### config.mk
export PLATFORM = asap7
export DESIGN_NAME = fpf_stream_decoder_03
export DESIGN_NICKNAME = d
export VERILOG_FILES = /design/src/rtl/fpf_stream_decoder_03.sv
export SDC_FILE = /design/constraint.sdc
export NUM_CORES = 1
export LEC_CHECK = 0
export BUFFER_PORTS_ARGS = -buffer_cell BUFx2_ASAP7_75t_R
export CORE_MARGIN = 2
export CORE_UTILIZATION = 40
export CORNER = TC
export CTS_BUF_LIST = BUFx4_ASAP7_75t_R
export CTS_CLUSTER_DIAMETER = 8
export DETAILED_ROUTE_END_ITERATION = 7
export GPL_TIMING_DRIVEN = 0
export HOLD_SLACK_MARGIN = 6.0
export SYNTH_ARGS = -nofsm -noshare
export SYNTH_HDL_FRONTEND = slang
export SYNTH_SLANG_ARGS = --single-unit
### constraint.sdc
# times in ps, capacitances in fF
create_clock -name clock -period 405 [get_ports clock]
set_input_delay 20.25 -clock clock [delete_from_list [all_inputs] [get_ports clock]]
set_output_delay 20.25 -clock clock [all_outputs]
set_load 3 [all_outputs]
### src/rtl/fpf_stream_decoder_03.sv
// Receive-side decoder for the forbidden-pattern-free TSV link: 101/010 screening, FNS-weighted
// binary conversion, 2-stage valid/ready pipeline. Define FPF_DEC_ERRCNT_EN to add err_count.
module fpf_stream_decoder_03 #(
    parameter int NTSV = 3,
    parameter int DW   = 3
) (
    input  logic            clock,
    input  logic            reset,
    input  logic            tsv_valid,
    output logic            tsv_ready,
    input  logic [NTSV-1:0] tsv,
    output logic            out_valid,
    input  logic            out_ready,
    output logic [DW-1:0]   dataout,
    output logic            pat_err
`ifdef FPF_DEC_ERRCNT_EN
    ,
    output logic [15:0]     err_count
`endif
);

    // Fibonacci weights: w[0] = w[1] = 1, w[k] = w[k-1] + w[k-2].
    function automatic int fib_weight(input int k);
        int a;
        int b;
        int t;
        a = 1;
        b = 1;
        for (int i = 2; i <= k; i++) begin
            t = a + b;
            a = b;
            b = t;
        end
        return b;
    endfunction

    logic            s1_valid;
    logic [NTSV-1:0] s1_tsv;
    logic            s1_err;
    logic            in_err;
    logic [DW-1:0]   s1_sum;
    logic            s2_load;

    // NOTE: every always_comb output gets a default first so no path leaves it unassigned,
    // which would otherwise infer a latch.
    always_comb begin
        in_err = 1'b0;
        for (int j = 0; j <= NTSV - 3; j++) begin
            if (tsv[j +: 3] == 3'b101 || tsv[j +: 3] == 3'b010) begin
                in_err = 1'b1;
            end
        end
    end

    always_comb begin
        s1_sum = '0;
        for (int k = 0; k < NTSV; k++) begin
            if (s1_tsv[k]) begin
                s1_sum = s1_sum + DW'(fib_weight(k));
            end
        end
    end

    // S2 frees up when empty or drained this cycle; S1 can then refill in the same cycle.
    assign s2_load   = !out_valid || out_ready;
    assign tsv_ready = !reset && (!s1_valid || s2_load);

    // NOTE: sequential state uses non-blocking assignments so every register samples
    // the pre-edge values of the others, giving true pipeline behaviour.
    always_ff @(posedge clock) begin
        if (reset) begin
            s1_valid  <= 1'b0;
            s1_tsv    <= '0;
            s1_err    <= 1'b0;
            out_valid <= 1'b0;
            dataout   <= '0;
            pat_err   <= 1'b0;
        end else begin
            if (s2_load) begin
                out_valid <= s1_valid;
                if (s1_valid) begin
                    dataout <= s1_sum;
                    pat_err <= s1_err;
                end
            end
            if (tsv_ready) begin
                s1_valid <= tsv_valid;
                if (tsv_valid) begin
                    s1_tsv <= tsv;
                    s1_err <= in_err;
                end
            end
        end
    end

`ifdef FPF_DEC_ERRCNT_EN
    always_ff @(posedge clock) begin
        if (reset) begin
            err_count <= '0;
        end else if (out_valid && out_ready && pat_err && err_count != 16'hFFFF) begin
            err_count <= err_count + 16'd1;
        end
    end
`endif

endmodule

==> flow_metrics.tcl <==
set metrics [dict create \
    synth_cell_types 20 \
    grt_overflow 0 \
    dr_total_vias 512 \
    path_delay_family "simple AND/OR/NAND/NOR gates" \
    final_nets 80 \
    clk_pin_slew_ps 16 \
    syn_area_per_cell_sq_um 0.136 \
    synth-seq-cells 10 \
    n_antenna_cell 0 \
    p_leak_nw 7.25 \
    die_h_um 8.17 \
    path_common_cell "NOR2x1" \
    ir_drop_mv 1.69 \
    dpl_cell_area_sq_um 8.56 \
    cts_sinks 10 \
    grt_max_degree 9 \
    postLayoutSetupSlackWorst_ps 167 \
    outcome "finished clean" \
    area_growth_pct 34.9 \
    dieArea_sq_um 66.7 \
    reg2regPathDepth 3 \
    crit_arrival_ps 218 \
    root_buffer "BUFx4" \
    routabilityCongestion 0.517 \
    r2r_slack_ps 220 \
    final_core_util 0.603 \
    syn_area_sq_um 6.94 \
    grt_pass1_vias 516 \
    timing.slew.headroom 0.817 \
    grt_pass1_wl_um 225 \
    hold_depth 3 \
    powerDensity_mw_per_mm2 7460 \
    clock_path_buffers 2 \
    die_x_um 8.17 \
    timing.rr.start "s1_valid" \
    io_buffers 11 \
    wirelength_um 124 \
    setup_viol_count_final 0 \
    grt_usage 0.0261 \
    slew_violations 0 \
    critPathMaxStageDelay_ps 68 \
    min_period_ps 238 \
    hpwl_um 103 \
    rsz0062_at_grt "no" \
    h-tree-depth 1 \
    r2r-end "s1_tsv[0]" \
    ios 13 \
    hp-class "input pin to flip-flop" \
    final_hold_viol_count 0 \
    hold_start "reset" \
    drt-pass1-iter-count 2 \
    hold_path_end "dataout[2]" \
    crit_slowest_cell "DFFHQNx1" \
    tritoncts "built" \
    tns_ps 0 \
    clock_latency_ps 48 \
    core_area_sq_um 15.5 \
    fin_area_sq_um 9.36 \
    tightest_slew_ps 58.4 \
    cp_cell_sequence "NOR2x1, AND2x2, NOR2x1, BUFx2" \
    num_rows 14 \
    ys_warn_count 1 \
    ys_seq_area_frac 0.420 \
    cp-end-kind "output port" \
    ant_nets 0 \
    route.detailed.drc 0 \
    drtIter0Drc 21 \
    timing.final.crit_share 0.588 \
    required_ps 385 \
    synth_fp_nets 58 \
    synth_cells 51 \
    skew_ps 1.69 \
    place_ws_ps 216 \
    layout-drive-gt1-share 0.500 \
    viasPerCell 5.12 \
    critPathLaunchType "flip-flop" \
    start_util 0.447 \
    cts_setup_buffers 0 \
    path_depth 4 \
    cp.buffers_inverters 1 \
    cap_violations 0 \
    max_freq_ghz 4.20 \
    drt-wirelength-per-cell_um 1.24 \
    path_class "flip-flop to output port" \
    path_max_fanout 6 \
    cts_buffers 3 \
]
## where the power goes
part / leakage (nW) / internal, mW / switching (mW) / total [mW]
clock network: 0.409 / 0.0139 / 0.0107 / 0.0246
logic: 4.59 / 0.00621 / 0.00592 / 0.0121
registers: 2.25 / 0.0314 / 0.00164 / 0.0331
total: 7.25 / 0.0515 / 0.0183 / 0.0698
## repair_timing
action	4_1_cts	5_1_grt
setup endpoints to repair	0	0
hold buffers	6	0
gates resized for setup	0	0
hold endpoints to repair	6	0
## flip-flops by register name (all words and copies together), names as in the netlist
| register | flops |
|---|---|
| s1_tsv | 3 |
| dataout | 3 |
| s1_valid | 1 |
| out_valid | 1 |
| pat_err | 1 |
| s1_err | 1 |
## how the worst max path moves through the flow
stage                     slack (ps)        end      start
after floorplan                  226  s1_tsv[0]   s1_valid
after global placement           216  s1_tsv[2]   s1_valid
after detailed placement         216  s1_tsv[0]   s1_valid
after CTS                        167  tsv_ready  out_valid
after global routing             159  tsv_ready  out_valid
final                            167  tsv_ready  out_valid
## per-layer routing
metal	vias up	routed length, um	GRT usage
M7	-	0	0
M6	0	0	0
M5	0	4	0.0117
M4	6	13	0.0189
M3	24	51	0.0447
M2	265	54	0.0537
M1	217	-	-
## stage by stage
stage / hold slack [ps] / cells / power (mW)
4_1_cts: 9.31 / 100 / 0.0700
5_1_grt: 9.98 / 100 / 0.0717
6_report: 9.03 / 100 / 0.0698
2_1_floorplan: 28.5 / 51 / 0.0420
3_5_place_dp: 45.5 / 90 / 0.0453
3_3_place_gp: 45.5 / 90 / 0.0453
## cell families (layout without fill, tap and decap cells)
kind of cell    after synthesis  in the layout  synth area share
compound gates               16             16             0.277
xor+xnor                      1              1            0.0231
buf+inv                      10             31            0.0714
flops                        10             10             0.420
simple gates                 14             14             0.208
## area by class of cell
cell class / count / area (sq um)
Clock inverter: 1 / 0.0583
Buffer: 1 / 0.0875
Timing Repair Buffer: 17 / 1.24
Tap cell: 28 / 0.816
Fill cell: 88 / 6.15
Multi-Input combinational cell: 31 / 3.53
Clock buffer: 3 / 0.306
Sequential cell: 10 / 2.92
Inverter: 9 / 0.408
## layout by cell type (no fill, tap or decap), types with 2 or more instances in the layout
master,instances
BUFx4,3
AO21x1,3
AND2x2,2
OR3x1,3
OA21x2,3
OA211x2,4
NOR2x1,4
INVx1,8
INVx2,2
DFFHQNx1,10
NOR3x1,3
BUFx2,17
## synth_stat cells, drive strengths merged
library cell	number	area, sq um
OR3	3	0.262
AND2	2	0.175
OAI21	1	0.117
AOI211	1	0.175
NOR3	3	0.481
DFFHQN	10	2.92
NAND2	1	0.0875
XOR2	1	0.160
AOI21	1	0.117
OA33	1	0.146
BUF	1	0.0875
AO21	3	0.262
NOR2	4	0.350
OR2	1	0.0875
OA31	1	0.219
OA211	4	0.467
AO32	1	0.117
OA21	3	0.306
INV	9	0.408
## worst reg2reg max path: cells and delay by family, from the launching register on
kind            cells  stage delay [ps]
compound gates      2               71
flops               1               74
simple gates        1               29
Note: power is estimated with default switching activity, not from simulation.
